**src/rtl/mmio_slot_master.sv**
```systemverilog
// mmio_slot_master: single-outstanding MMIO initiator. Decodes the slot from
// req_addr[15:8], drives that slot's select, waits for completion or timeout.
module mmio_slot_master #(
  parameter int NUM_SLOTS = 4,
  parameter int TIMEOUT   = 255
) (
  input  logic                    clk,
  input  logic                    arst_n,
  input  logic                    req_valid,
  output logic                    req_ready,
  input  logic                    req_write,
  input  logic [15:0]             req_addr,
  input  logic [31:0]             req_wdata,
  output logic                    rsp_valid,
  input  logic                    rsp_ready,
  output logic [31:0]             rsp_rdata,
  output logic [1:0]              rsp_err,
  output logic [NUM_SLOTS-1:0]    chip_select,
  output logic                    read,
  output logic                    write,
  output logic [7:0]              addr,
  output logic [31:0]             wr_data,
  output logic                    transaction_completed,
  input  logic [NUM_SLOTS*32-1:0] rd_data,
  input  logic [NUM_SLOTS-1:0]    wr_done,
  input  logic [NUM_SLOTS-1:0]    rd_done,
  input  logic [NUM_SLOTS-1:0]    slave_error,
  input  logic [NUM_SLOTS-1:0]    decode_error
);

  localparam int CW = $clog2(TIMEOUT + 1);
  localparam int SW = (NUM_SLOTS > 1) ? $clog2(NUM_SLOTS) : 1;

  typedef enum logic [1:0] {IDLE, ISSUE, RESP} state_t;

  state_t        state;
  logic [CW-1:0] count;
  logic [SW-1:0] slot;

  logic        in_range;
  logic        s_wr, s_rd, s_serr, s_derr, hit;
  logic [31:0] s_rdata;

  assign req_ready = (state == IDLE);
  assign in_range  = ({1'b0, req_addr[15:8]} < 9'(NUM_SLOTS));

  // Only the captured slot's status can complete the transaction.
  assign s_wr    = wr_done[slot];
  assign s_rd    = rd_done[slot];
  assign s_serr  = slave_error[slot];
  assign s_derr  = decode_error[slot];
  assign s_rdata = rd_data[slot*32 +: 32];
  assign hit     = s_wr | s_rd | s_serr | s_derr;

  always_ff @(posedge clk or negedge arst_n) begin
    if (!arst_n) begin
      state                 <= IDLE;
      count                 <= '0;
      slot                  <= '0;
      rsp_valid             <= 1'b0;
      rsp_rdata             <= '0;
      rsp_err               <= 2'b00;
      chip_select           <= '0;
      read                  <= 1'b0;
      write                 <= 1'b0;
      addr                  <= '0;
      wr_data               <= '0;
      transaction_completed <= 1'b0;
    end else begin
      transaction_completed <= 1'b0;
      case (state)
        IDLE: begin
          if (req_valid) begin
            if (in_range) begin
              chip_select <= NUM_SLOTS'(1) << req_addr[15:8];
              write       <= req_write;
              read        <= !req_write;
              addr        <= req_addr[7:0];
              wr_data     <= req_wdata;
              count       <= '0;
              slot        <= req_addr[8 +: SW];
              state       <= ISSUE;
            end else begin
              // No slot is touched, so no completion pulse is owed.
              rsp_valid <= 1'b1;
              rsp_err   <= 2'b10;
              rsp_rdata <= '0;
              state     <= RESP;
            end
          end
        end
        ISSUE: begin
          if (hit || (count == CW'(TIMEOUT - 1))) begin
            chip_select           <= '0;
            read                  <= 1'b0;
            write                 <= 1'b0;
            transaction_completed <= 1'b1;
            rsp_valid             <= 1'b1;
            state                 <= RESP;
            if (hit) begin
              rsp_err   <= s_derr ? 2'b10 : (s_serr ? 2'b01 : 2'b00);
              rsp_rdata <= (read && s_rd && !s_derr && !s_serr) ? s_rdata : 32'd0;
            end else begin
              rsp_err   <= 2'b11;
              rsp_rdata <= '0;
            end
          end else if (count != {CW{1'b1}}) begin
            count <= count + 1'b1;
          end
        end
        RESP: begin
          if (rsp_ready) begin
            rsp_valid <= 1'b0;
            rsp_rdata <= '0;
            rsp_err   <= 2'b00;
            addr      <= '0;
            wr_data   <= '0;
            state     <= IDLE;
          end
        end
        default: state <= IDLE;
      endcase
    end
  end

endmodule

```
**config.mk**
```make
export PLATFORM = ihp-sg13g2
export DESIGN_NAME = mmio_slot_master
export DESIGN_NICKNAME = d
export VERILOG_FILES = /design/src/rtl/mmio_slot_master.sv
export SDC_FILE = /design/constraint.sdc
export NUM_CORES = 1
export LEC_CHECK = 0
export BUFFER_PORTS_ARGS = -buffer_cell sg13g2_buf_2
export CELL_PAD_IN_SITES_DETAIL_PLACEMENT = 0
export CELL_PAD_IN_SITES_GLOBAL_PLACEMENT = 1
export CORE_UTILIZATION = 39
export DETAILED_ROUTE_END_ITERATION = 16
export HOLD_SLACK_MARGIN = 0.06
export PLACE_DENSITY_LB_ADDON = 0.1
export SLEW_MARGIN = 20
export SYNTH_ARGS = -nofsm -noshare
export SYNTH_HDL_FRONTEND = slang
export SYNTH_SLANG_ARGS = --single-unit
```
**constraint.sdc**
```tcl
create_clock -name clk -period 4.05 [get_ports clk]
set_clock_uncertainty 0.2 [all_clocks]
set_input_delay 0 -clock clk [delete_from_list [all_inputs] [get_ports clk]]
set_output_delay 0 -clock clk [all_outputs]
set_load 0.02 [all_outputs]
```
==> results of run 1 <==
synthesized netlist by cell type (all sizes together):
master       count  area (sq um)
dfrbpq          94          4605
nand2           55         399.2
o21ai           53         480.8
inv             51         277.6
a21o            38         482.6
and2            37         335.7
mux4            36          1372
buf             30         297.6
nor2            10         76.20
nand3            8         72.58
nand4            6         65.32
mux2             5         90.72
a21oi            4         36.29
and3             4         50.80
and4             4         58.06
nor3             4         36.29
nor4             4         87.09
nand2b           3         27.22
nor2b            3         27.22
a22oi            2         21.70
dlygate4sd2      2         29.03
a221oi           1         14.52
or2              1         10.89
or4              1         14.52
power groups by stage:
stage / registers (uW) / logic [uW] / clock network [uW]
floorplan: 1310 / 153 / 0
global placement: 1300 / 269 / 0
detailed placement: 1300 / 271 / 0
CTS: 1290 / 372 / 880
global route: 1290 / 429 / 923
finish: 1290 / 405 / 870
worst max-delay path, cell delays in order (launching register included):
cell	delay (ns)
dfrbpq_1	0.18
buf_1	0.28
buf_1	0.37
buf_1	0.37
buf_1	0.39
mux4_1	0.31
dlygate4sd3_1	0.39
and2_1	0.08
a21o_1	0.10
kinds of logic after synthesis:
family	count (synthesis)	share of synthesized area, %
simple gates	140	14.06
mux	41	16.31
compound gates	98	11.55
buf+inv	83	6.737
flops	94	51.35
area by class of cell:
class	instances	area, sq um
Fill cell	1014	7007
Timing Repair Buffer	513	5880
Sequential cell	94	4605
Multi-Input combinational cell	279	3759
Clock buffer	17	749.3
Inverter	51	277.6
Clock inverter	2	10.89
state kept, by name, indices dropped and copies added (netlist names):
register and flops:
transaction_completed 1, read 1, rsp_valid 1, state 2, write 1, rsp_err 2
chip_select 4, slot 2, addr 8, wr_data 32, rsp_rdata 32, count 8
final timing paths:
path | startpoint | to | slack, ns | cells past startpoint
min in group asynchronous | arst_n | rsp_rdata[3] | 0.10 | 2
max reg2reg | slot[0] | rsp_rdata[8] | 1.26 | 8
max in group asynchronous | arst_n | addr[2] | 2.59 | 6
min | rd_done[0] | rsp_err[1] | 0.03 | 6
min reg2reg | count[7] | count[7] | 0.08 | 2
max | slot[0] | rsp_rdata[8] | 1.26 | 8
per-layer routing:
layer	vias up	wire length [microns]
Metal2	2424	15330
Metal1	2698	-
Metal5	-	0
Metal4	0	565
Metal3	102	12050
stage by stage:
| stage | std cells | hold WS, ns |
|---|---|---|
| after floorplan | 456 | -0.1044 |
| after CTS | 930 | -0.09370 |
| after detailed placement | 755 | -0.03448 |
| after global placement | 755 | -0.03796 |
| after global routing | 956 | 0.06137 |
| final | 956 | 0.03424 |
repair_timing:
| action | CTS | global route |
|---|---|---|
| endpoints found under the hold margin | 103 | 13 |
| hold buffers | 156 | 26 |
| gates resized for setup | 0 | 0 |
==> metrics.cfg, run 1 <==
[outcome]
outcome = finished with violations
failed_checks = max-fanout violations

[power_and_ir_drop]
static-leakage-power_uw = 0.5935
power.switching_uw = 418.8
p_seq_share_pct = 50.3
switching_share_pct = 16.32
peakVddDrop_v = 0.004272
power.share.combinational_pct = 15.8
power_uw = 2567
clock_power_share_pct = 33.9
power_density_nw_per_um2 = 168.0
intPower_uw = 2148

[clocking]
h-tree-depth = 4
root_buffer = buf_8
cts_setup_buffers = 0
cts_tree = built
path_clk_slew_ns = 0.03
cts_buffers = 17
clock_sinks = 94
clk_path_buf_depth = 2
clk_latency_ns = 0.30

[run]
cap_viol_max_count = 0

[timing]
finalHoldViolCount = 0
worst_pin_slew_ns = 0.5315
finalSetupViolCount = 0
finalWorstSetupSlack_ns = 1.264
timing.final.crit_share_pct = 68.80
rsz0062_at_grt = false
fmax_mhz = 358.9
drv_slew = 0
min_period_ns = 2.786
drv_fanout = 1
finalSetupTns_ns = 0
relSlewSlack_pct = 78.80

[global_routing]
antenna_found_initial = 0
grt_pass1_vias = 5564
grt_max_degree = 17
overflow = 0
use_metal2_pct = 25.90
use_metal4_pct = 0.1030
busiest_layer = Metal2
grt_pass1_wl_microns = 40180
grt_use_metal3_pct = 16.31
grt_use_total_pct = 10.33

[final_layout]
drive_above_1_share_pct = 31.59
final_cell_mix = buf_2, dlygate4sd3_1, dfrbpq_1, nand2_1
layout.nets = 1153
area_growth_syn_to_layout_pct = 70.40
final_common_cell = buf_2
utilization_pct = 68.56
diodes = 0
final_area_sq_um = 15280

[route]
vias = 5224
routed_wl_microns = 27940
drt_iter0_drc = 284
firstDrtPassIters = 4
drtAntennaViolNets = 0
drcViolationCount = 0
drt-vias-per-instance = 5.464
drt-wirelength-per-cell_microns = 29.22

[critical_path]
crit_required_ns = 4.03
end_kind = flip-flop
path_class = reg -> reg
path_max_fanout = 8
arrival_ns = 2.77
cp-start-kind = flip-flop

[yosys]
synth.distinct_cells = 29
syn_avg_cell_area_sq_um = 19.67
yosys_warnings = 1
syn-num-nets = 653
synth_area_sq_um = 8969
yosysSeqAreaShare_pct = 51.35
ys_seq_elements = 94
synthCells = 456

[min_path]
hp-class = in -> reg

[floorplanning]
die_w_microns = 186.6
tap_cells = 0
fp.dieArea_sq_um = 34840
placementRows = 39
die_y_microns = 186.6
core-area_sq_um = 22290
io_pins = 280
initial_core_util_pct = 40.24

[place]
dpl_cell_area_sq_um = 11550
dp.final_hpwl_microns = 19810
place_ws_ns = 1.581
gp_congestion = 0.6109
io_buffers = 279

No activity file was read; power rests on OpenSTA's default activity.
==> run 2: changes to the inputs <==
--- a/config.mk
+++ b/config.mk
@@ -5,10 +5,11 @@
 export SDC_FILE = /design/constraint.sdc
 export NUM_CORES = 1
 export LEC_CHECK = 0
+export ABC_AREA = 1
 export BUFFER_PORTS_ARGS = -buffer_cell sg13g2_buf_2
 export CELL_PAD_IN_SITES_DETAIL_PLACEMENT = 0
 export CELL_PAD_IN_SITES_GLOBAL_PLACEMENT = 1
-export CORE_UTILIZATION = 39
+export CORE_UTILIZATION = 33
 export DETAILED_ROUTE_END_ITERATION = 16
 export HOLD_SLACK_MARGIN = 0.06
 export PLACE_DENSITY_LB_ADDON = 0.1
==> constraint.sdc (replaced) <==
create_clock -name clk -period 2.5 [get_ports clk]
set_clock_uncertainty 0.2 [all_clocks]
set_input_delay 0 -clock clk [delete_from_list [all_inputs] [get_ports clk]]
set_output_delay 0 -clock clk [all_outputs]
set_load 0.02 [all_outputs]
==> run 2 against run 1 <==
  * The flow still finishes with violations (max-fanout violations)
  * Sequential power rose by 68%
  * Combinational power rose to 2.9 times the previous value
  * Register-to-register slack lost 1.1 ns
  * Via count increased by 24%
  * Critical path depth grew 2
  * Non-clock buffer count up 54
  * Flip-flop and latch count unchanged
  * Worst setup slack worse by 1.1 ns
  * Total power up 86%
  * First-iteration DRC count rose by 35%
  * Fmax rose by 18%
  * Critical path type unchanged
  * Largest power group unchanged
  * Highest routed layer is now Metal5
==> metrics.cfg, run 2 <==
[yosys]
synth.distinct_cells = 27  ; was 29
synth_common_cells = nand2_1, dfrbpq_1, a21oi_1, a21o_1, inv_1  ; was dfrbpq_1, nand2_1, o21ai_1, inv_1, a21o_1
yosys.area.top_type = dfrbpq_1  ; unchanged
syn-num-nets = 841  ; was 653
synth.most_common_cell = nand2_1  ; was dfrbpq_1
yosys_warnings = 1  ; unchanged
synthCells = 644  ; was 456
synth_ff_type = dfrbpq_1  ; unchanged
yosysSeqAreaShare_pct = 47.22  ; was 51.35%
yosys-top-cells-area = dfrbpq_1, a21o_1, nand2_1  ; was dfrbpq_1, mux4_1, a21o_1
synth.top_cell.area_share_pct = 47.22  ; was 51.35%
syn_avg_cell_area_sq_um = 15.14  ; was 19.67 sq um
synth_area_sq_um = 9752  ; was 8969 sq um
ys_seq_elements = 94  ; unchanged

[global_routing]
antenna_found_initial = 0  ; unchanged
busiest_layer = Metal2  ; unchanged
use_metal2_pct = 25.71  ; was 25.90%
grt_pass1_vias = 6573  ; was 5564
use_metal4_pct = 0.4371  ; was 0.1030%
grt_use_metal3_pct = 14.67  ; was 16.31%
grt_pass1_wl_microns = 47760  ; was 40180 microns
grt_max_degree = 17  ; unchanged
overflow = 0  ; unchanged
grt_use_total_pct = 9.903  ; was 10.33%

[timing]
rsz0062_at_grt = false  ; unchanged
timing.final.crit_share_pct = 94.19  ; was 68.80%
relSlewSlack_pct = 85.13  ; was 78.80%
drv_fanout = 1  ; unchanged
finalSetupTns_ns = 0  ; unchanged
finalHoldViolCount = 0  ; unchanged
drv_slew = 0  ; unchanged
finalWorstSetupSlack_ns = 0.1454  ; was 1.264 ns
finalSetupViolCount = 0  ; unchanged
worst_pin_slew_ns = 0.3728  ; was 0.5315 ns
min_period_ns = 2.355  ; was 2.786 ns
fmax_mhz = 424.7  ; was 358.9 MHz
holdWs_ns = 0.06777  ; was 0.03424 ns

[final_layout]
final_cell_mix = buf_2, dlygate4sd3_1, nand2_1, dfrbpq_1, a21oi_1  ; was buf_2, dlygate4sd3_1, dfrbpq_1, nand2_1
utilization_pct = 56.86  ; was 68.56%
top_regs = rsp_rdata: 32 flops, wr_data: 32 flops  ; unchanged
layout.nets = 1384  ; was 1153
area_growth_syn_to_layout_pct = 69.95  ; was 70.40%
drive_above_1_share_pct = 30.16  ; was 31.59%
final_area_sq_um = 16570  ; was 15280 sq um
diodes = 0  ; unchanged
final_common_cell = buf_2  ; unchanged

[outcome]
failed_checks = max-fanout violations  ; unchanged
outcome = finished with violations  ; unchanged

[critical_path]
path_cells = buf_2 > buf_2 > buf_2 > buf_1 > a21o_1 > a21oi_1 > dlygate4sd3_1 > nor3_1 > dlygate4sd3_1 > nand2b_2  ; was buf_1 > buf_1 > buf_1 > buf_1 > mux4_1 > dlygate4sd3_1 > and2_1 > a21o_1
cp-startpoint = slot[0]  ; unchanged
timing.rr.end = rsp_rdata[10]  ; was rsp_rdata[8]
path_class = reg -> reg  ; unchanged
path_max_fanout = 8  ; unchanged
critical-path-slowest-cell = dlygate4sd3_1  ; was buf_1
reg2reg_from = slot[0]  ; unchanged
max_stage_delay_ns = 0.40  ; was 0.39 ns
crit_required_ns = 2.48  ; was 4.03 ns
cp-start-kind = flip-flop  ; unchanged
crit_path_frequent_cell = buf_2  ; was buf_1
cp_top_family = buffers and inverters  ; unchanged
cp_num_cells = 10  ; was 8
path_buf_inv = 6  ; was 5
r2r_cells = 10  ; was 8
arrival_ns = 2.33  ; was 2.77 ns
rrSetupSlack_ns = 0.15  ; was 1.26 ns
cp-endpoint = rsp_rdata[10]  ; was rsp_rdata[8]
end_kind = flip-flop  ; unchanged

[route]
drtAntennaViolNets = 0  ; unchanged
drt_iter0_drc = 382  ; was 284
drcViolationCount = 0  ; unchanged
drt-wirelength-per-cell_microns = 27.59  ; was 29.22 microns
vias = 6472  ; was 5224
drt-vias-per-instance = 5.452  ; was 5.464
firstDrtPassIters = 4  ; unchanged
routed_wl_microns = 32750  ; was 27940 microns

[run]
cap_viol_max_count = 0  ; unchanged

[floorplanning]
placementRows = 45  ; was 39
io_pins = 280  ; unchanged
tap_cells = 0  ; unchanged
initial_core_util_pct = 33.46  ; was 40.24%
die_y_microns = 206.9  ; was 186.6 microns
core-area_sq_um = 29150  ; was 22290 sq um
fp.dieArea_sq_um = 42810  ; was 34840 sq um
die_w_microns = 206.9  ; was 186.6 microns

[power_and_ir_drop]
static-leakage-power_uw = 0.9368  ; was 0.5935 uW
power_density_nw_per_um2 = 287.5  ; was 168.0 nW/um^2
peakVddDrop_v = 0.005058  ; was 0.004272 V

[place]
dpl_cell_area_sq_um = 12330  ; was 11550 sq um
gp_congestion = 0.6151  ; was 0.6109
place_ws_ns = 0.5301  ; was 1.581 ns
dp.final_hpwl_microns = 24120  ; was 19810 microns
io_buffers = 279  ; unchanged

[clocking]
h-tree-depth = 4  ; unchanged
clk_path_buf_depth = 2  ; unchanged
clock_sinks = 94  ; unchanged
root_buffer = buf_8  ; unchanged
path_clk_slew_ns = 0.03  ; about the same
cts_tree = built  ; unchanged
cts_buffers = 17  ; unchanged
clk_latency_ns = 0.30  ; about the same

[min_path]
hp-class = in -> reg  ; unchanged
hp-start = rd_done[0]  ; unchanged

run 2: changes by cell type after synthesis, moves of 5 or more:
cell      delta
a21oi_1     +66
nand2_1     +54
and2_1      -37
mux4_1      -36
nand2_2     +36
nor3_1      +32
a21o_1      +26
nand2b_1    +24
buf_2       +10
nand2b_2     +8
nand3_1      +7
mux2_1       -5
run 2: kinds of logic after synthesis:
kind of cell,Yosys count,synth area share (%)
compound gates,184,19.50
xor+xnor,5,0.7442
flops,94,47.22
simple gates,262,23.94
buf+inv,99,8.595
run 2: layer usage:
| metal | up-vias | wire length, microns |
|---|---|---|
| Metal1 | 3292 | - |
| Metal2 | 3014 | 17990 |
| Metal3 | 164 | 13580 |
| Metal4 | 2 | 1181 |
| Metal5 | - | 4 |
run 2: through the flow:
stage | total power [uW] | instances
global placement | 3025 | 954
detailed placement | 3036 | 954
finish | 4765 | 1187
global route | 4962 | 1187
CTS | 4734 | 1169
floorplan | 2791 | 644
run 2: layout make-up:
class | count | area [sq um]
repair buffers | 567 | 6579
flip-flops and latches | 94 | 4605
fillers | 1587 | 12570
clock buffers | 17 | 749.3
multi-input cells | 451 | 4309
inverters | 56 | 321.1
clock inverters | 2 | 10.89
run 2: tightest hold or removal path, stage by stage:
cell	delay [ns]
buf_2	0.06
nand2_1	0.05
nand3_1	0.04
nand2_1	0.10
nand3_1	0.12
nor3_2	0.07
nand4_1	0.05
nand2_1	0.06
run 2: power breakdown:
group	switching, uW	internal (uW)
combinational	573	601
clock	458	960
sequential	41.5	2130
total	1070	3690
run 2: worst min-delay path by stage:
stage               slack, ns            end  cells past startpoint
detailed placement      -0.02    wr_data[14]                      3
finish                   0.07       count[5]                      8
global route             0.07    wr_data[29]                      4
floorplan               -0.10        addr[0]                      0
global placement        -0.02    wr_data[14]                      3
CTS                     -0.21  rsp_rdata[15]                      4
run 2: repair_timing:
action / 4_1_cts / 5_1_grt
setup endpoints to repair: 0 / 17
setup buffers: 0 / 2
endpoints found under the hold margin: 124 / 8
gates resized for setup: 0 / 7
hold buffers: 196 / 16
==> run 3: changes to the inputs <==
--- a/config.mk
+++ b/config.mk
@@ -9,6 +9,7 @@
 export BUFFER_PORTS_ARGS = -buffer_cell sg13g2_buf_2
 export CELL_PAD_IN_SITES_DETAIL_PLACEMENT = 0
 export CELL_PAD_IN_SITES_GLOBAL_PLACEMENT = 1
+export CORE_ASPECT_RATIO = 0.7
 export CORE_UTILIZATION = 33
 export DETAILED_ROUTE_END_ITERATION = 16
 export HOLD_SLACK_MARGIN = 0.06
==> run 3 against run 2 <==
  * The run still ends with max-fanout violations unresolved
  * Flip-flop and latch count did not move
  * Final cell count barely moved
  * Fmax fell by 0.54%
  * Cell area barely moved
  * Register-to-register slack barely moved
  * Sequential power barely moved
  * Count of clock-buffer cells in the layout did not move
  * Total power fell by 0.35%
  * Worst hold slack improved by 0.0043 ns
  * Routed wire length fell by 3.0%
  * Critical path type is now in -> reg
==> metrics.cfg, run 3 (synthesis results as in run 2) <==
[route]
drt-wirelength-per-cell_microns = 26.75  ; was 27.59 microns
firstDrtPassIters = 4  ; unchanged
drcViolationCount = 0  ; unchanged
drt-vias-per-instance = 5.319  ; was 5.452
vias = 6319  ; was 6472
drt_iter0_drc = 331  ; was 382
drtAntennaViolNets = 0  ; unchanged
routed_wl_microns = 31780  ; was 32750 microns

[floorplanning]
die_y_microns = 178.8  ; was 206.9 microns
placementRows = 37  ; was 45
tap_cells = 0  ; unchanged
die_w_microns = 240.5  ; was 206.9 microns
io_pins = 280  ; unchanged
initial_core_util_pct = 34.02  ; was 33.46%
core-area_sq_um = 28670  ; was 29150 sq um
fp.dieArea_sq_um = 43000  ; was 42810 sq um

[final_layout]
final_area_sq_um = 16580  ; was 16570 sq um
top_regs = rsp_rdata: 32 flops, wr_data: 32 flops  ; unchanged
utilization_pct = 57.85  ; was 56.86%
diodes = 0  ; unchanged
final_common_cell = buf_2  ; unchanged
layout.cells.non_filler = 1188  ; was 1187
area_growth_syn_to_layout_pct = 70.03  ; was 69.95%
final_cell_mix = buf_2, dlygate4sd3_1, nand2_1, dfrbpq_1, a21oi_1  ; unchanged
layout.nets = 1385  ; was 1384
drive_above_1_share_pct = 30.39  ; was 30.16%

[clocking]
clk_latency_ns = 0.29  ; was 0.30 ns
cts_tree = built  ; unchanged
root_buffer = buf_8  ; unchanged
clock_sinks = 94  ; unchanged
h-tree-depth = 4  ; unchanged
path_clk_slew_ns = 0.03  ; about the same
clk_path_buf_depth = 2  ; unchanged
cts_buffers = 17  ; unchanged

[power_and_ir_drop]
intPower_uw = 3675  ; was 3693 uW
power.share.combinational_pct = 24.1  ; was 24.6%
power_density_nw_per_um2 = 286.4  ; was 287.5 nW/um^2
clock_power_share_pct = 30.1  ; was 29.8%
static-leakage-power_uw = 0.9106  ; was 0.9368 uW
power.switching_uw = 1073  ; was 1072 uW
p_seq_share_pct = 45.8  ; was 45.6%
switching_share_pct = 22.60  ; was 22.49%
peakVddDrop_v = 0.005418  ; was 0.005058 V

[timing]
worst_pin_slew_ns = 0.3965  ; was 0.3728 ns
finalSetupViolCount = 0  ; unchanged
fmax_mhz = 422.4  ; was 424.7 MHz
timing.final.crit_share_pct = 94.70  ; was 94.19%
relSlewSlack_pct = 84.19  ; was 85.13%
finalSetupTns_ns = 0  ; unchanged
drv_fanout = 1  ; unchanged
rsz0062_at_grt = false  ; unchanged
drv_slew = 0  ; unchanged
min_period_ns = 2.367  ; was 2.355 ns
finalHoldViolCount = 0  ; unchanged

[global_routing]
grt_max_degree = 17  ; unchanged
overflow = 0  ; unchanged
grt_use_total_pct = 9.602  ; was 9.903%
antenna_found_initial = 0  ; unchanged
grt_pass1_wl_microns = 47430  ; was 47760 microns
grt_pass1_vias = 6678  ; was 6573

[place]
dpl_cell_area_sq_um = 12330  ; unchanged
gp_congestion = 0.5906  ; was 0.6151
io_buffers = 279  ; unchanged
placedCellCount = 954  ; unchanged
dp.final_hpwl_microns = 23790  ; was 24120 microns

[outcome]
outcome = finished with violations  ; unchanged
failed_checks = max-fanout violations  ; unchanged

[run]
cap_viol_max_count = 0  ; unchanged

[critical_path]
path_class = in -> reg  ; was reg -> reg
arrival_ns = 2.35  ; was 2.33 ns
cp-start-kind = primary input  ; was flip-flop
crit_required_ns = 2.48  ; about the same
end_kind = flip-flop  ; unchanged
path_max_fanout = 7  ; was 8

[min_path]
hp-class = in -> reg  ; unchanged

==> run 3: cell types whose count changed in the layout (fill, tap and decap cells not counted) <==
| cell | change |
|---|---|
| nand2_2 | +1 |
| nand2_1 | -1 |
| dlygate4sd3_1 | -2 |
| buf_1 | +1 |
| buf_4 | +2 |
==> run 3: path summary, 6_finish.rpt <==
kind | from | slack (ns) | to | cells past startpoint
min reg2reg | wr_data[8] | 0.09 | wr_data[8] | 2
max in group asynchronous | arst_n | 1.20 | wr_data[29] | 5
min | req_wdata[0] | 0.07 | wr_data[0] | 4
max reg2reg | slot[0] | 0.15 | rsp_rdata[16] | 10
min in group asynchronous | arst_n | 0.25 | slot[1] | 3
max | req_addr[15] | 0.13 | wr_data[10] | 15
==> run 3: final cells by class <==
cell class                 instances  area [sq um]
multi-input combinational        451          4313
clock inverter                     2         10.89
fill                            1531         12080
clock buffer                      17         749.3
sequential                        94          4605
inverter                          56         321.1
timing repair buffer             568          6583
==> run 3: worst max-delay path, cell delays in order <==
cell and delay, ns:
dlygate4sd3_1 0.36, buf_2 0.07, nor3_1 0.08, dlygate4sd3_1 0.39
nand2_1 0.05, inv_1 0.03, dlygate4sd3_1 0.39, nand2b_1 0.08
nand2_1 0.07, nand3_1 0.08, buf_4 0.11, buf_1 0.13
nand2_1 0.06, o21ai_1 0.05, dlygate4sd3_1 0.38
==> run 3: timing repair <==
action | CTS | global route
hold endpoints to repair | 124 | 7
setup buffers | 0 | 5
hold buffers | 196 | 14
gates resized for setup | 0 | 3
setup endpoints to repair | 0 | 29
==> run 3: power by group through the flow <==
stage | sequential, uW | clock, uW | combinational, uW
after detailed placement | 2190 | 0 | 840
final | 2180 | 1430 | 1140
after floorplan | 2210 | 0 | 586
after CTS | 2180 | 1460 | 1080
after global routing | 2180 | 1520 | 1240
after global placement | 2190 | 0 | 830
==> run 3: through the flow <==
| step | setup WS, ns | hold slack, ns | power [uW] |
|---|---|---|---|
| 2_1_floorplan | 1.108 | -0.1030 | 2791 |
| 3_3_place_gp | 0.5933 | -0.02324 | 3023 |
| 3_5_place_dp | 0.5381 | -0.01995 | 3034 |
| 4_1_cts | 0.003046 | -0.2204 | 4721 |
| 5_1_grt | 0.003780 | 0.07031 | 4944 |
| 6_report | 0.1325 | 0.07202 | 4749 |
==> run 3: routing by layer <==
metal	vias up	routed length, microns	GRT usage (%)
Metal5	-	6	0
Metal4	2	626	0
Metal3	121	12620	13.76
Metal2	2898	18530	26.20
Metal1	3298	-	-
